File: src/rtl/locker_pkg.sv
// Shared definitions for the 2-digit locker: FSM state encodings, BCD limit and
// the 7-segment pattern table used by the display decoders.
package locker_pkg;

  localparam logic [2:0] ST_LOCKED   = 3'd0;
  localparam logic [2:0] ST_UNLOCKED = 3'd1;
  localparam logic [2:0] ST_CHANGE   = 3'd2;
  localparam logic [2:0] ST_ALARM    = 3'd3;

  localparam logic [3:0] BCD_MAX = 4'd9;

  // Segment order {g,f,e,d,c,b,a}, active high; non-BCD values show a dash.
  localparam logic [6:0] SEG7_TABLE [16] = '{
    7'h3F, 7'h06, 7'h5B, 7'h4F, 7'h66, 7'h6D, 7'h7D, 7'h07,
    7'h7F, 7'h6F, 7'h40, 7'h40, 7'h40, 7'h40, 7'h40, 7'h40
  };

  function automatic logic [6:0] seg7_decode(input logic [3:0] digit);
    return SEG7_TABLE[digit];
  endfunction

  function automatic logic is_bcd(input logic [3:0] digit);
    return (digit <= BCD_MAX);
  endfunction

endpackage

File: src/rtl/locker_down_timer.sv
// Loadable down-counter that stops at zero; zero_o flags an expired count.
module locker_down_timer #(
  parameter int unsigned WIDTH = 8
) (
  input  logic             clk,
  input  logic             rst_n,
  input  logic             load_i,
  input  logic [WIDTH-1:0] value_i,
  input  logic             en_i,
  output logic             zero_o
);

  logic [WIDTH-1:0] count_q, count_d;

  always_comb begin
    count_d = count_q;
    if (load_i) begin
      count_d = value_i;
    end else if (en_i && (count_q != '0)) begin
      count_d = count_q - 1'b1;
    end
  end

  always_ff @(posedge clk or negedge rst_n) begin
    if (!rst_n) begin
      count_q <= '0;
    end else begin
      count_q <= count_d;
    end
  end

  assign zero_o = (count_q == '0);

endmodule

File: src/rtl/locker_seq_ctrl.sv
// Locker sequencing FSM: entry buffer, stored password, error count, lockout.
// Optional auto-relock from UNLOCKED is enabled by defining LOCKER_AUTO_RELOCK_EN.
module locker_seq_ctrl
  import locker_pkg::*;
#(
  parameter logic [7:0]  DEFAULT_PWD   = 8'h11,
  parameter int unsigned MAX_ERR       = 3,
  parameter int unsigned LOCK_CYCLES   = 50_000_000,
  parameter int unsigned UNLOCK_CYCLES = 250_000_000
) (
  input  logic       clk,
  input  logic       rst_n,
  input  logic [3:0] switch,
  input  logic       dig0_p,
  input  logic       dig1_p,
  input  logic       confirm_p,
  input  logic       chg_p,
  output logic [3:0] code0,
  output logic [3:0] code1,
  output logic       unlocked,
  output logic       alarm,
  output logic [1:0] err_cnt,
  output logic [2:0] state
);

  localparam int unsigned   LOCK_W    = (LOCK_CYCLES > 1) ? $clog2(LOCK_CYCLES) : 1;
  localparam logic [LOCK_W-1:0] LOCK_LOAD = LOCK_W'(LOCK_CYCLES - 1);
  localparam logic [1:0]    MAX_ERR_L = 2'(MAX_ERR);
  localparam logic [2:0]    MAX_ERR_W = 3'(MAX_ERR);

  // Out-of-range configurations leave this marker block in the elaborated tree.
  if (MAX_ERR == 0 || MAX_ERR > 3 || LOCK_CYCLES == 0 || UNLOCK_CYCLES == 0) begin : g_cfg_invalid
  end

  logic [2:0] state_q, state_d;
  logic [3:0] code0_q, code0_d, code1_q, code1_d;
  logic [1:0] err_q, err_d;
  logic [7:0] pwd_q, pwd_d;
  logic       unlocked_q, alarm_q;

  logic take_dig0, take_dig1, take_conf, take_chg;
  logic code_ok, code_match;
  logic [2:0] err_next;
  logic lock_load, lock_zero;

  // Only the highest-priority pulse in a cycle is acted upon.
  always_comb begin
    take_dig0 = dig0_p;
    take_dig1 = dig1_p & ~dig0_p;
    take_conf = confirm_p & ~dig0_p & ~dig1_p;
    take_chg  = chg_p & ~dig0_p & ~dig1_p & ~confirm_p;
  end

  assign code_ok    = is_bcd(code1_q) && is_bcd(code0_q);
  assign code_match = code_ok && ({code1_q, code0_q} == pwd_q);
  assign err_next   = {1'b0, err_q} + 3'd1;

  locker_down_timer #(
    .WIDTH (LOCK_W)
  ) u_lock_timer (
    .clk     (clk),
    .rst_n   (rst_n),
    .load_i  (lock_load),
    .value_i (LOCK_LOAD),
    .en_i    (state_q == ST_ALARM),
    .zero_o  (lock_zero)
  );

`ifdef LOCKER_AUTO_RELOCK_EN
  localparam int unsigned RELOCK_W = (UNLOCK_CYCLES > 1) ? $clog2(UNLOCK_CYCLES) : 1;
  localparam logic [RELOCK_W-1:0] RELOCK_LOAD = RELOCK_W'(UNLOCK_CYCLES - 1);

  logic relock_load, relock_zero;

  // Reload on every entry to UNLOCKED; CHANGE leaves the count untouched.
  assign relock_load = ((state_d == ST_UNLOCKED) && (state_q != ST_UNLOCKED)) ||
                       ((state_q == ST_UNLOCKED) && (take_conf || take_chg));

  locker_down_timer #(
    .WIDTH (RELOCK_W)
  ) u_relock_timer (
    .clk     (clk),
    .rst_n   (rst_n),
    .load_i  (relock_load),
    .value_i (RELOCK_LOAD),
    .en_i    (state_q == ST_UNLOCKED),
    .zero_o  (relock_zero)
  );
`endif

  always_comb begin
    state_d   = state_q;
    code0_d   = code0_q;
    code1_d   = code1_q;
    err_d     = err_q;
    pwd_d     = pwd_q;
    lock_load = 1'b0;
    case (state_q)
      ST_LOCKED: begin
        if (take_dig0) begin
          code0_d = switch;
        end else if (take_dig1) begin
          code1_d = switch;
        end else if (take_conf) begin
          if (code_match) begin
            state_d = ST_UNLOCKED;
            err_d   = '0;
          end else if (err_next >= MAX_ERR_W) begin
            state_d   = ST_ALARM;
            err_d     = MAX_ERR_L;
            lock_load = 1'b1;
          end else begin
            err_d = err_next[1:0];
          end
        end
      end
      ST_UNLOCKED: begin
        if (take_conf) begin
          state_d = ST_LOCKED;
          code0_d = '0;
          code1_d = '0;
        end else if (take_chg) begin
          state_d = ST_CHANGE;
          code0_d = '0;
          code1_d = '0;
        end
`ifdef LOCKER_AUTO_RELOCK_EN
        else if (relock_zero) begin
          state_d = ST_LOCKED;
          code0_d = '0;
          code1_d = '0;
        end
`endif
      end
      ST_CHANGE: begin
        if (take_dig0) begin
          code0_d = switch;
        end else if (take_dig1) begin
          code1_d = switch;
        end else if (take_conf) begin
          if (code_ok) begin
            pwd_d   = {code1_q, code0_q};
            state_d = ST_UNLOCKED;
          end
        end else if (take_chg) begin
          state_d = ST_UNLOCKED;
        end
      end
      ST_ALARM: begin
        if (lock_zero) begin
          state_d = ST_LOCKED;
          err_d   = '0;
          code0_d = '0;
          code1_d = '0;
        end
      end
      default: begin
        state_d = ST_LOCKED;
      end
    endcase
  end

  always_ff @(posedge clk or negedge rst_n) begin
    if (!rst_n) begin
      state_q    <= ST_LOCKED;
      code0_q    <= '0;
      code1_q    <= '0;
      err_q      <= '0;
      pwd_q      <= DEFAULT_PWD;
      unlocked_q <= 1'b0;
      alarm_q    <= 1'b0;
    end else begin
      state_q    <= state_d;
      code0_q    <= code0_d;
      code1_q    <= code1_d;
      err_q      <= err_d;
      pwd_q      <= pwd_d;
      unlocked_q <= (state_d == ST_UNLOCKED) || (state_d == ST_CHANGE);
      alarm_q    <= (state_d == ST_ALARM);
    end
  end

  assign code0    = code0_q;
  assign code1    = code1_q;
  assign err_cnt  = err_q;
  assign state    = state_q;
  assign unlocked = unlocked_q;
  assign alarm    = alarm_q;

endmodule

File: config.mk
export PLATFORM = asap7
export DESIGN_NAME = locker_seq_ctrl
export DESIGN_NICKNAME = d
export VERILOG_FILES = /design/src/rtl/locker_pkg.sv /design/src/rtl/locker_down_timer.sv /design/src/rtl/locker_seq_ctrl.sv
export SDC_FILE = /design/constraint.sdc
export NUM_CORES = 1
export LEC_CHECK = 0
export ABC_AREA = 0
export BUFFER_PORTS_ARGS = -buffer_cell BUFx2_ASAP7_75t_R
export CAP_MARGIN = 20
export CELL_PAD_IN_SITES_DETAIL_PLACEMENT = 1
export CELL_PAD_IN_SITES_GLOBAL_PLACEMENT = 1
export CORE_ASPECT_RATIO = 1.1
export CORE_MARGIN = 1
export CORE_UTILIZATION = 25
export CORNER = WC
export CTS_BUF_LIST = BUFx2_ASAP7_75t_R
export CTS_CLUSTER_DIAMETER = 8
export DETAILED_ROUTE_END_ITERATION = 8
export PLACE_DENSITY = 0.51
export SLEW_MARGIN = 30
export SYNTH_ARGS = -nofsm -noshare
export SYNTH_HDL_FRONTEND = slang
export SYNTH_SLANG_ARGS = --single-unit
File: constraint.sdc
# times in ps, capacitances in fF
create_clock -name clk -period 440 [get_ports clk]
set_input_delay 44 -clock clk [delete_from_list [all_inputs] [get_ports clk]]
set_output_delay 44 -clock clk [all_outputs]
set_load 5 [all_outputs]
[After elaboration in Yosys (flattened, before gate mapping)]
Index checks and enable logic that the tools add are counted.
Word-level totals
  bits in registers: 49
  bits of input ports: 10
  logic and storage cells: 90
  output and inout bits: 15
Operators by class
  multiplexer cells: 37
  $add $sub $neg: 2
  reduce and logical (&&, ||, !) cells: 15
  magnitude comparators: 3
  bitwise operators: 10
  equal/unequal tests: 15
Operator list (number)
  $mux 26: 2
  $mux 3: 13
  $logic_not 26->1: 1
  $reduce_bool 26->1: 1
  $sub 26x1->26 const B: 1
  $mux 4: 6
  $pmux 4 s3: 2
  $reduce_and 5->1: 3
  $eq 3x2->1 const B: 4
  $mux 2: 6
  $pmux 3 s4: 1
  $ne 2x2->1 const B: 5
  $eq 8x8->1: 1
  $le 4x4->1 const B: 2
  $and 1x1->1: 6
  $eq 3x1->1 const B: 2
  $mux 1: 6
  $ne 2x1->1 const B: 2
  $not 1->1: 4
  $pmux 2 s2: 1
  $reduce_and 4->1: 1
  $reduce_bool 2->1: 2
  $add 2x1->3 const B: 1
  $ge 3x2->1 const B: 1
  6 further kinds: 8

[Logic depth before layout (Yosys ltp)]
Gate-level depths: netlist (run 1).
  depth after elaboration: 11
  depth in mapped cells: 7
  gate-level depth less buffers: 6

[Modules after synthesis]
From an unflattened synthesis (run 1), not the netlist that was laid out.
Unflattened totals
  cells, all modules: 333
  area, all modules: 47.298 sq um
By module, submodules not included
  locker_down_timer: seq. area each 9.856 sq um, area an instance 29.014 sq um, instances 1, cells each 206
  locker_seq_ctrl: seq. area each 8.340 sq um, area an instance 18.283 sq um, instances 1, cells each 127

[Least setup slack after synthesis (run 1)]
OpenSTA, ideal clock, no wires.
  path type: register to register
  from: reg u_lock_timer.count_q[13]
  to: reg code1_q[3], in the netlist code1[3]
  clock period less this slack: 458.3 ps
  arrival: 423.9 ps
  required time: 405.6 ps
  slack: -18.3 ps
  stages on the path, launching flop included: 8
  path buffers: 1
  library setup time: 34.4 ps
  cell sequence: DFFASRHQNx1 -> AND4x2 -> AND5x2 -> AND3x4 -> BUFx12f -> OA211x2 -> AND3x1 -> AO21x2
On the way
  cells in the longest elaborated chain, start to end: 3
Ends and longest elaborated chain
  start: declaration: line locker_down_timer.sv:13  | logic [WIDTH-1:0] count_q, count_d;
  start signal: assignment: line locker_down_timer.sv:28  | count_q <= count_d;
  $logic_not 26->1: line locker_down_timer.sv:32  | assign zero_o = (count_q == '0);
  $ne 2x2->1 (no source line)
  $reduce_and 5->1 (no source line)
  end signal: assignment: line locker_seq_ctrl.sv:175  | code1_q <= code1_d;
  end: declaration: line locker_seq_ctrl.sv:36  | logic [3:0] code0_q, code0_d, code1_q, code1_d;
Every way passes these cells.
A chain may end at the register's enable or synchronous reset.

[Final worst setup path (run 1)]
  from: reg u_lock_timer.count_q[1]
  to: reg code1_q[0], in the netlist code1[0]
Same word-level chain as after synthesis.

==> results of run 1 <==
synth_stat cells, types with 2 or more instances:
cell / instances / area share
DFFASRHQNx1: 48 / 0.45
NAND2x1: 32 / 0.070
INVx1: 28 / 0.031
XOR2x2: 17 / 0.068
AND3x1: 13 / 0.028
OA21x2: 13 / 0.033
AO21x1: 12 / 0.026
AND4x1: 11 / 0.028
OR4x1: 11 / 0.028
XNOR2x2: 11 / 0.044
AND2x2: 10 / 0.022
OR3x1: 9 / 0.020
NOR2x1: 8 / 0.017
AO21x2: 7 / 0.018
BUFx2: 7 / 0.013
OR2x2: 6 / 0.013
AND4x2: 3 / 0.0087
AO32x1: 3 / 0.0087
AOI21x1: 3 / 0.0087
OAI21x1: 3 / 0.0087
AND5x1: 2 / 0.0058
AND5x2: 2 / 0.015
path summary, 6_finish.rpt:
kind,start,endpoint,cells after the start,slack (ps)
max,u_lock_timer.count_q[1],code1[0],6,-0.7
min reg2reg,u_lock_timer.count_q[25],u_lock_timer.count_q[25],2,102
max in group asynchronous,rst_n,u_lock_timer.count_q[6],4,342
min in group clk,switch[3],code0[3],4,24
min,rst_n,code1[0],4,17
max reg2reg,u_lock_timer.count_q[1],code1[0],6,-0.7
cell usage in the layout, fill, tap and decap left out, drive strengths merged, types with 3 or more instances in the layout:
cell	instances
XNOR2	11
TIEHI	48
AOI21	3
AND4	14
OR3	9
OR2	6
OR4	11
AO32	3
AND2	10
AND3	14
NAND2	33
INV	33
DFFASRHQN	48
OA21	13
AO21	19
NOR2	8
OAI21	3
BUF	95
XOR2	17
AND5	4
where the power goes:
part / switching, mW / internal [mW]
Sequential: 0.0212 / 0.137
Clock: 0.0341 / 0.0116
Combinational: 0.106 / 0.109
Total: 0.162 / 0.258
state kept, by name, summed over array words and instances (netlist names):
signal and count:
code1 4, u_lock_timer.count_q 26, code0 4, state 2, alarm 1, err_cnt 2, pwd_q 8, unlocked 1
metrics by stage:
stage	power (mW)	TNS (ps)
2_1_floorplan	0.315	-48.7
3_3_place_gp	0.372	0
3_5_place_dp	0.372	-8.45
4_1_cts	0.421	-3.14
5_1_grt	0.441	-169
6_report	0.420	-0.683
what timing repair did:
item / in CTS / in global routing
pin swaps: 11 / 14
setup endpoints to repair: 24 / 29
hold buffers: 7 / 1
setup buffers: 7 / 3
gates cloned: 1 / 0
hold endpoints to repair: 17 / 1
resized for setup: 10 / 24
worst max-delay path: cells and delay by family, from the launching register on:
family | cells | cell delay (ps)
simple gates | 4 | 230
flops | 1 | 105
compound gates | 2 | 83
area by class of cell:
class	count	share of cell area
clock buffer	5	0.00695
clock inverter	3	0.00417
inverter	29	0.0253
multi-input combinational	180	0.382
sequential	48	0.347
tap	96	0.0534
tie	49	0.0409
timing repair buffer	90	0.139
timing repair inverter	1	0.00167
logic make-up after synthesis:
| kind of cell | Yosys count |
|---|---|
| and+or+nand+nor | 109 |
| DFF | 48 |
| AOI/OAI and AO/OA | 43 |
| buffers and inverters | 38 |
| xor gates and xnor gates | 28 |
| other | 2 |
metal layers:
layer | track usage | part of all wire | routed length (um) | vias up
M6 | 0 | 0 | 0 | 0
M3 | 0.108 | 0.51 | 443 | 71
M5 | 0.0111 | 0.016 | 14 | 0
M1 | - | - | - | 1122
M4 | 0.0127 | 0.046 | 40 | 15
M2 | 0.116 | 0.42 | 362 | 1617
M7 | 0 | 0 | 0 | -
==> reports/qor.txt, run 1 <==
worst slack, placed -> -3.36 ps
clk_skew -> 11.4 ps
gpl congestion -> 0.521
final hold vios -> 0
DRT antenna net count -> 0
Remaining DRCs -> 0
CTS Buf Count -> 5
CTS tree -> built
ys flop type -> DFFASRHQNx1
drt pass-1 iters -> 2
number of distinct library cells after synthesis -> 31
# rows -> 48
XOR/XNOR Fraction of Synth Area -> 0.112
DR iter-0 viols -> 50
relative slew slack -> 0.449
Total Routing Usage GR -> 0.0512
final instance area -> 52.5 um2
RSZ-0062 raised after global routing -> yes
WHS -> 17.3 ps
Async S/R FF share, synth -> 1.00
post-synthesis compound-gate area fraction -> 0.111
yosys warns -> 1
placed cells -> 474
global-route wire length before repair -> 1400 um
DRT Wirelength -> 861 um
CTS max path bufs -> 2
Simple-Gate Fraction of Synth Area -> 0.264
crit path kind -> reg2reg
diodes inserted -> 0
syn avg cell area -> 0.149 um2
clock root cell -> BUFx2
CP most frequent cell -> AND4x2
status -> complete, but fails checks
crit start category -> flip-flop
crit-path max cell delay -> 105 ps
worst path required time -> 506 ps
minimum clock period -> 441 ps
Slew Limit Fails -> 0
die area -> 215 um2
mapped cell area -> 40.0 um2
multi-input combinational cell area -> 20.0 um2
fmax -> 2.27 GHz
Area Growth Syn to Fin -> 31.1%
slowest CP cell -> DFFASRHQNx1
combinational family with the most area after synthesis -> simple AND/OR/NAND/NOR gates
adder-cell share of the synthesized area -> 0
CTS Sinks -> 48
routed len/inst -> 1.72 um
dpl hpwl -> 634 um
Post-Layout Cell Count -> 501
worst-margin pin slew -> 176 ps
DR vias/cell -> 5.64
worst skew pair latency -> 90 ps
Port Buffers -> 23
layout cell share with drive strength beyond 1 -> 0.449
Core Util, Final -> 0.338
largest net degree at the start of global routing -> 37
Lkg Pwr -> 574 nW
Die X -> 14.1 um
register area -> 18.2 um2
Gate Count Post-Synth -> 268
Final WS setup -> -0.683 ps
Fillers -> 913
Initial Util -> 0.258
Setup crit end kind -> flip-flop
WP data arrival -> 507 ps
Finish-stage setup viols -> 1
top-level I/O count -> 25
fin crit share -> 1.00
Vias -> 2825
sequential-to-total area share from yosys stat -> 0.455
worst vdd ir -> 1.58 mV
HP Class -> in2async
worst-path cell chain -> AND4x2 > AND4x2 > AND3x4 > OA211x2 > AND3x1 > AO21x2
pwr dens -> 8010 nW/um2
Cell Area, Placed -> 49.3 um2
H-tree depth -> 2
Max-Cap Viols -> 0
synthesized flop and latch total -> 48
chip height -> 15.3 um
number of global-route vias before repair -> 2830
final-stage net count -> 414
grt ovf -> 0
clk slew on worst S/H paths -> 74 ps
CP Max Fanout -> 14
Core ar. -> 155 um2
failing checks -> negative setup slack
Note: power is estimated with default switching activity, not from simulation.
==> run 2: changes to the inputs <==
Settings changed: CTS_CLUSTER_DIAMETER 8 to default, SLEW_MARGIN 30 to 20, SYNTH_HIERARCHICAL from default to 1, SYNTH_MINIMUM_KEEP_SIZE from default to 0.
==> run 2 against run 1 <==
Compared with the run above:
- highest routed layer unchanged
- non-clock buffer count rose by 45
- the flow still finishes with violations (negative setup slack)
- global-route usage is 0.58 points higher
- flip-flop and latch count did not move
- largest cell class unchanged
- sequential share of layout area is 6.0 points lower
- critical path depth grew 5
- power fell by 55%
- routed wire length up 30%
- core utilization up 0.11 points
- maximum frequency fell by 18%
==> reports/qor.txt, run 2 <==
number of distinct library cells after synthesis -> 42 (was 31)
clk slew on worst S/H paths -> 73 ps (was 74 ps)
top cells by area, synth -> DFFASRHQNx1 38%, NAND2x1 4.6%, AO21x1 4.1%, INVx1 3.8%, XNOR2x2 3.4% (was DFFASRHQNx1 45%, NAND2x1 7.0%, XOR2x2 6.8%, XNOR2x2 4.4%, OA21x2 3.3%)
CTS Sinks -> 48 (unchanged)
Final WS setup -> -95.1 ps (was -0.683 ps)
relative slew slack -> 0.655 (was 0.449)
Fillers -> 1121 (was 913)
Post-Layout Cell Count -> 632 (was 501)
CP most frequent cell -> INVx2 (was AND4x2)
fin crit share -> 1.22 (was 1.00)
Setup crit end kind -> flip-flop (unchanged)
fmax -> 1.87 GHz (was 2.27 GHz)
worst skew pair latency -> 93 ps (was 90 ps)
Post-Route Setup TNS -> -1838 ps (was -0.683 ps)
largest net degree at the start of global routing -> 23 (was 37)
Max-Cap Viols -> 0 (unchanged)
CTS max path bufs -> 2 (unchanged)
max reg flops -> 26 (unchanged)
clk_skew -> 10.1 ps (was 11.4 ps)
sw frac -> 0.358 (was 0.385)
Slew Limit Fails -> 0 (unchanged)
chip height -> 16.4 um (was 15.3 um)
worst-margin pin slew -> 110 ps (was 176 ps)
minimum clock period -> 535 ps (was 441 ps)
DR iter-0 viols -> 59 (was 50)
syn avg cell area -> 0.142 um2 (was 0.149 um2)
Die X -> 15.1 um (was 14.1 um)
Remaining DRCs -> 0 (unchanged)
placed cells -> 613 (was 474)
dpl hpwl -> 887 um (was 634 um)
Lkg Pwr -> 808 nW (was 574 nW)
mapped cell area -> 47.3 um2 (was 40.0 um2)
HP Class -> in2async (unchanged)
DRT antenna net count -> 0 (unchanged)
commonest non-fill, non-tap cell in the layout -> BUFx2 (unchanged)
Reg2Reg Setup Slack -> -95 ps (was -0.7 ps)
CTS Buf Count -> 5 (unchanged)
grt ovf -> 0 (unchanged)
CP Max Fanout -> 6 (was 14)
largest registers -> u_lock_timer/count_q: 26 flops, pwd_q: 8 flops (was u_lock_timer.count_q: 26 flops, pwd_q: 8 flops)
top cell type's share of synthesized area -> 0.385 (was 0.455)
cell family with most CP delay -> simple AND/OR/NAND/NOR gates (unchanged)
share of power burned in registers -> 0.496 (was 0.377)
Port Buffers -> 23 (unchanged)
worst path required time -> 505 ps (was 506 ps)
number of global-route vias before repair -> 3682 (was 2830)
WP data arrival -> 600 ps (was 507 ps)
DR vias/cell -> 5.92 (was 5.64)
Initial Util -> 0.253 (was 0.258)
final-stage net count -> 535 (was 414)
H-tree depth -> 2 (unchanged)
crit start category -> flip-flop (unchanged)
largest reg by FF count -> u_lock_timer/count_q (was u_lock_timer.count_q)
global-route wire length before repair -> 1820 um (was 1400 um)
Vias -> 3744 (was 2825)
ys flop type -> DFFASRHQNx1 (unchanged)
most frequent cells after synthesis -> 48 x DFFASRHQNx1, 41 x INVx1, 25 x NAND2x1 (was 48 x DFFASRHQNx1, 32 x NAND2x1, 28 x INVx1)
Gate power share -> 0.249 (was 0.515)
routed len/inst -> 1.77 um (was 1.72 um)
worst vdd ir -> 0.994 mV (was 1.58 mV)
worst-path cell chain -> XNOR2x2 > AND4x1 > AND4x2 > OR3x1 > INVx2 > INVx2 > AND2x2 > OA31x2 > BUFx6f > AO32x1 > AOI21x1 (was AND4x2 > AND4x2 > AND3x4 > OA211x2 > AND3x1 > AO21x2)
most numerous cell in the Yosys netlist -> DFFASRHQNx1 (unchanged)
pwr dens -> 2980 nW/um2 (was 8010 nW/um2)
die area -> 248 um2 (was 215 um2)
Power Internal -> 0.120 mW (was 0.258 mW)
drt pass-1 iters -> 3 (was 2)
Area Growth Syn to Fin -> 33.9% (was 31.1%)
CTS tree -> built (unchanged)
clock power share -> 0.255 (was 0.109)
gpl congestion -> 0.552 (was 0.521)
Core ar. -> 187 um2 (was 155 um2)
RSZ-0062 raised after global routing -> yes (unchanged)
most frequent cells in the layout -> 115 x BUFx2, 66 x TIEHIx1, 48 x DFFASRHQNx1 (was 78 x BUFx2, 48 x DFFASRHQNx1, 48 x TIEHIx1)
Finish-stage setup viols -> 27 (was 1)
DRT Wirelength -> 1120 um (was 861 um)
clock root cell -> BUFx2 (unchanged)
crit path buf inv count -> 3 (was 0)
top cell type by total area after synthesis -> DFFASRHQNx1 (unchanged)
synthesized flop and latch total -> 48 (unchanged)
Gate Count Post-Synth -> 333 (was 268)
status -> complete, but fails checks (unchanged)
# rows -> 53 (was 48)
layout cell share with drive strength beyond 1 -> 0.452 (was 0.449)
final hold vios -> 0 (unchanged)
worst slack, placed -> -86.1 ps (was -3.36 ps)
top-level I/O count -> 25 (unchanged)
failing checks -> negative setup slack (unchanged)
Tot Pwr -> 0.189 mW (was 0.420 mW)
sequential-to-total area share from yosys stat -> 0.385 (was 0.455)
crit path kind -> reg2reg (unchanged)
Total Routing Usage GR -> 0.0570 (was 0.0512)
crit-path max cell delay -> 113 ps (was 105 ps)
yosys warns -> 33 (was 1)
Async S/R FF share, synth -> 1.00 (unchanged)
NetSw -> 0.0677 mW (was 0.162 mW)
diodes inserted -> 0 (unchanged)
slowest CP cell -> DFFASRHQNx1 (unchanged)
[run 2: cell count changes in the layout (fill, tap and decap cells not counted), sizes merged, moves of 10 or more]
| cell | before | now |
|---|---|---|
| INV | 33 | 47 |
| OA211 | 1 | 12 |
| OR4 | 11 | 1 |
| XOR2 | 17 | 0 |
| TIEHI | 48 | 66 |
| BUF | 95 | 140 |
| AND4 | 14 | 24 |
[run 2: layer usage]
metal	track usage	vias to the layer above	wire, um
M3	0.122	80	583
M5	0.0115	0	17
M7	0	-	0
M2	0.126	2152	471
M1	-	1499	-
M6	0	0	0
M4	0.0163	13	44
[run 2: worst reg2reg max path: stages (launching register included)]
cell and delay, ps:
DFFASRHQNx1 113, XNOR2x2 61, AND4x1 26, AND4x2 28, OR3x1 53, INVx2 19, INVx2 14, AND2x2 30
OA31x2 55, BUFx6f 39, AO32x1 49, AOI21x1 21
[run 2: power by group through the flow]
stage,logic [mW],clock network (mW),registers [mW]
after floorplan,0.0274,0,0.0979
final,0.0471,0.0482,0.0937
after global routing,0.0499,0.0526,0.0946
after CTS,0.0470,0.0498,0.0934
after global placement,0.0455,0,0.0956
after detailed placement,0.0461,0,0.0956
[run 2: path summary, 6_finish.rpt]
| kind | startpoint | end | depth (start not counted) |
|---|---|---|---|
| setup / recovery | code0[3] | u_lock_timer/count_q[6] | 11 |
| setup reg to reg | code0[3] | u_lock_timer/count_q[6] | 11 |
| hold reg to reg | pwd_q[7] | pwd_q[7] | 2 |
| hold / removal | rst_n | pwd_q[6] | 3 |
| max in group asynchronous | rst_n | pwd_q[4] | 3 |
| min in group clk | switch[2] | code0[2] | 4 |
[run 2: layout make-up]
class,instances,area (um2),share of cell area
tap,106,3.09,0.0488
sequential,48,18.2,0.287
inverter,44,2.11,0.0334
tie,75,3.28,0.0518
multi-input combinational,216,25.2,0.398
clock buffer,5,0.365,0.00575
timing repair buffer,135,10.8,0.171
clock inverter,3,0.219,0.00345
[run 2: repair_timing]
item	CTS	global route
resized for setup	18	6
pin swaps	14	6
endpoints found under the hold margin	21	0
hold buffers	6	0
setup buffers	3	3
endpoints found under the setup margin	35	36
[run 2: through the flow]
stage / utilization / hold WS (ps) / cell area, um2
3_3_place_gp: 0.327 / 71.7 / 61.1
6_report: 0.339 / 1.78 / 63.4
4_1_cts: 0.337 / 4.83 / 63.0
3_5_place_dp: 0.327 / 71.2 / 61.1
2_1_floorplan: - / 1.16 / 50.9
5_1_grt: 0.339 / 1.24 / 63.4
[run 2: cells by family after synthesis]
logic type | share of synthesized area
and+or+nand+nor | 0.244
AOI/OAI and AO/OA | 0.244
buffers and inverters | 0.0909
DFF | 0.385
xor gates and xnor gates | 0.0339
other | 0.00277
==> run 3: changes to the inputs <==
Settings changed: ABC_AREA 0 to 1.
==> run 3 against run 2 <==
Compared with the run above:
- the flow still finishes with violations (negative setup slack)
- core utilization is 0.45 points lower
- sequential power is 100% higher
- maximum frequency is 6.6% higher
- clock skew is 2.4 ps higher
- final area is 14% higher
- cell count is 19% higher
- die area is 13% higher
- combinational power grew to 12 times the previous value
- largest cell class unchanged
- highest routed layer unchanged
==> reports/qor.txt, run 3 <==
clock power share -> 0.058 (was 0.255)
Gate Count Post-Synth -> 429 (was 333)
max reg flops -> 26 (unchanged)
Core ar. -> 216 um2 (was 187 um2)
chip height -> 17.5 um (was 16.4 um)
Max-Cap Viols -> 0 (unchanged)
yosys warns -> 33 (unchanged)
diodes inserted -> 0 (unchanged)
Die X -> 16.1 um (was 15.1 um)
Simple-Gate Fraction of Synth Area -> 0.306 (was 0.244)
WP data arrival -> 567 ps (was 600 ps)
status -> complete, but fails checks (unchanged)
Initial Util -> 0.252 (was 0.253)
routed len/inst -> 1.68 um (was 1.77 um)
CTS Sinks -> 48 (unchanged)
worst-margin pin slew -> 143 ps (was 110 ps)
slowest CP cell -> DFFASRHQNx1 (unchanged)
# rows -> 57 (was 53)
die area -> 281 um2 (was 248 um2)
minimum clock period -> 502 ps (was 535 ps)
number of global-route vias before repair -> 4083 (was 3682)
CTS max path bufs -> 2 (unchanged)
Finish-stage setup viols -> 40 (was 27)
Area Growth Syn to Fin -> 32.7% (was 33.9%)
sequential-to-total area share from yosys stat -> 0.334 (was 0.385)
most frequent cells after synthesis -> 75 x NAND2x1, 54 x INVx1, 48 x DFFASRHQNx1 (was 48 x DFFASRHQNx1, 41 x INVx1, 25 x NAND2x1)
fin crit share -> 1.14 (was 1.22)
share of power burned in registers -> 0.238 (was 0.496)
Fillers -> 1330 (was 1121)
largest registers -> u_lock_timer/count_q: 26 flops, pwd_q: 8 flops (unchanged)
most frequent cells in the layout -> 118 x BUFx2, 72 x NAND2x1, 66 x TIEHIx1 (was 115 x BUFx2, 66 x TIEHIx1, 48 x DFFASRHQNx1)
RSZ-0062 raised after global routing -> yes (unchanged)
crit path kind -> reg2reg (unchanged)
Post-Layout Cell Count -> 749 (was 632)
top-level I/O count -> 25 (unchanged)
Total Routing Usage GR -> 0.0569 (was 0.0570)
Setup crit end kind -> flip-flop (unchanged)
clock root cell -> BUFx2 (unchanged)
relative slew slack -> 0.554 (was 0.655)
CTS tree -> built (unchanged)
final-stage net count -> 644 (was 535)
CTS Buf Count -> 5 (unchanged)
NetSw -> 0.363 mW (was 0.0677 mW)
Tot Pwr -> 0.802 mW (was 0.189 mW)
gpl congestion -> 0.518 (was 0.552)
Slew Limit Fails -> 0 (unchanged)
DRT antenna net count -> 0 (unchanged)
H-tree depth -> 2 (unchanged)
worst vdd ir -> 2.03 mV (was 0.994 mV)
worst skew pair latency -> 92 ps (was 93 ps)
DR vias/cell -> 5.51 (was 5.92)
Port Buffers -> 23 (unchanged)
HP Class -> in2reg (was in2async)
post-synthesis compound-gate area fraction -> 0.232 (was 0.244)
crit start category -> flip-flop (unchanged)
drt pass-1 iters -> 4 (was 3)
DRT Wirelength -> 1260 um (was 1120 um)
WHS Path Cells -> 4
sw frac -> 0.453 (was 0.358)
top cells by area, synth -> DFFASRHQNx1 33%, NAND2x1 12%, AOI21x1 7.5%, OAI21x1 6.6%, NOR2x1 6.6% (was DFFASRHQNx1 38%, NAND2x1 4.6%, AO21x1 4.1%, INVx1 3.8%, XNOR2x2 3.4%)
most numerous cell in the Yosys netlist -> NAND2x1 (was DFFASRHQNx1)
adder-cell share of the synthesized area -> 0 (unchanged)
worst slack, placed -> -58.5 ps (was -86.1 ps)
R2R depth -> 13 (was 11)
cell family with most CP delay -> simple AND/OR/NAND/NOR gates (unchanged)
worst path required time -> 505 ps (about the same)
clk_skew -> 12.5 ps (was 10.1 ps)
Worst path depth -> 13 (was 11)
mapped cell area -> 54.4 um2 (was 47.3 um2)
final hold vios -> 0 (unchanged)
grt ovf -> 0 (unchanged)
largest reg by FF count -> u_lock_timer/count_q (unchanged)
CP Max Fanout -> 3 (was 6)
Remaining DRCs -> 0 (unchanged)
number of distinct library cells after synthesis -> 31 (was 42)
synthesized flop and latch total -> 48 (unchanged)
syn avg cell area -> 0.127 um2 (was 0.142 um2)
crit-path max cell delay -> 115 ps (was 113 ps)
commonest non-fill, non-tap cell in the layout -> BUFx2 (unchanged)
XOR/XNOR Fraction of Synth Area -> 0.0445 (was 0.0339)
top cell type by total area after synthesis -> DFFASRHQNx1 (unchanged)
Gate power share -> 0.703 (was 0.249)
pwr dens -> 11100 nW/um2 (was 2980 nW/um2)
Vias -> 4127 (was 3744)
Async S/R FF share, synth -> 1.00 (unchanged)
ys flop type -> DFFASRHQNx1 (unchanged)
largest net degree at the start of global routing -> 23 (unchanged)
placed cells -> 710 (was 613)
DR iter-0 viols -> 42 (was 59)
dpl hpwl -> 964 um (was 887 um)
Lkg Pwr -> 801 nW (was 808 nW)
Final WS setup -> -62.0 ps (was -95.1 ps)
worst-path cell chain -> NAND2x1 > NOR2x1 > NAND2x1 > NOR2x2 > NAND3x1 > NOR2x1 > INVx1 > AND2x4 > AOI21x1 > NAND2x1 > NOR2x1 > OAI21x1 > XOR2x1 (was XNOR2x2 > AND4x1 > AND4x2 > OR3x1 > INVx2 > INVx2 > AND2x2 > OA31x2 > BUFx6f > AO32x1 > AOI21x1)
top cell type's share of synthesized area -> 0.334 (was 0.385)
failing checks -> negative setup slack (unchanged)
combinational family with the most area after synthesis -> simple AND/OR/NAND/NOR gates (unchanged)
crit path buf inv count -> 1 (was 3)
global-route wire length before repair -> 2030 um (was 1820 um)
fmax -> 1.99 GHz (was 1.87 GHz)
Power Internal -> 0.437 mW (was 0.120 mW)
clk slew on worst S/H paths -> 69 ps (was 73 ps)
layout cell share with drive strength beyond 1 -> 0.364 (was 0.452)
-- run 3: kinds of logic after synthesis --
family / count (synthesis)
XOR/XNOR: 15
buffers and inverters: 72
AO/OA/AOI/OAI: 113
AND/OR/NAND/NOR: 178
flip-flops: 48
other: 3
-- run 3: power by group through the flow --
stage               clock [mW]  combinational [mW]  sequential (mW)
finish                  0.0469               0.564            0.191
global route            0.0520               0.596            0.194
floorplan                    0               0.391            0.211
CTS                     0.0485               0.565            0.192
global placement             0               0.525            0.195
detailed placement           0               0.529            0.196
-- run 3: repair_timing --
item                                   4_1_cts  5_1_grt
endpoints found under the hold margin       27       11
setup buffers                               17        5
resized for setup                           37        7
gates cloned                                 2        0
setup endpoints to repair                   40       44
pin swaps                                   10        7
hold buffers                                 6        2
-- run 3: worst register-to-register path, stage by stage (launching register included) --
cell         delay [ps]
DFFASRHQNx1         115
NAND2x1              38
NOR2x1               28
NAND2x1              38
NOR2x2               26
NAND3x1              28
NOR2x1               26
INVx1                22
AND2x4               31
AOI21x1              19
NAND2x1              24
NOR2x1               23
OAI21x1              21
XOR2x1               37
-- run 3: per-layer routing --
| metal | up-vias | routed length, um | GRT usage |
|---|---|---|---|
| M1 | 1695 | - | - |
| M2 | 2350 | 516 | 0.120 |
| M3 | 67 | 684 | 0.128 |
| M4 | 15 | 37 | 0.0140 |
| M5 | 0 | 18 | 0.0118 |
| M6 | 0 | 0 | 0 |
| M7 | - | 0 | 0 |
-- run 3: worst paths after layout --
path | from | to | slack [ps]
setup / recovery | u_lock_timer/count_q[9] | unlocked | -62
hold / removal | switch[2] | code0[2] | 29
setup reg to reg | u_lock_timer/count_q[9] | unlocked | -62
hold reg to reg | err_cnt[0] | err_cnt[0] | 84
max in group asynchronous | rst_n | code1[0] | 286
min in group asynchronous | rst_n | state[1] | 29
-- run 3: per-stage QoR --
step / utilization / cell area, um2 / TNS, ps / hold slack, ps
2_1_floorplan: - / 57.9 / -1809 / 1.16
3_3_place_gp: 0.314 / 67.8 / -1327 / 81.1
3_5_place_dp: 0.314 / 67.8 / -1412 / 84.7
4_1_cts: 0.331 / 71.5 / -1336 / 0.391
5_1_grt: 0.334 / 72.2 / -2832 / 17.4
6_report: 0.334 / 72.2 / -1904 / 29.0
-- run 3: layout make-up --
class / instances / area [um2] / share of cell area
clock buffers: 7 / 0.510 / 0.00706
multi-input cells: 306 / 32.2 / 0.445
tie cells: 75 / 3.28 / 0.0454
clock inverters: 1 / 0.0583 / 0.000807
repair buffers: 141 / 11.9 / 0.165
inverters: 57 / 2.74 / 0.0379
well taps: 114 / 3.32 / 0.0460
flip-flops and latches: 48 / 18.2 / 0.252
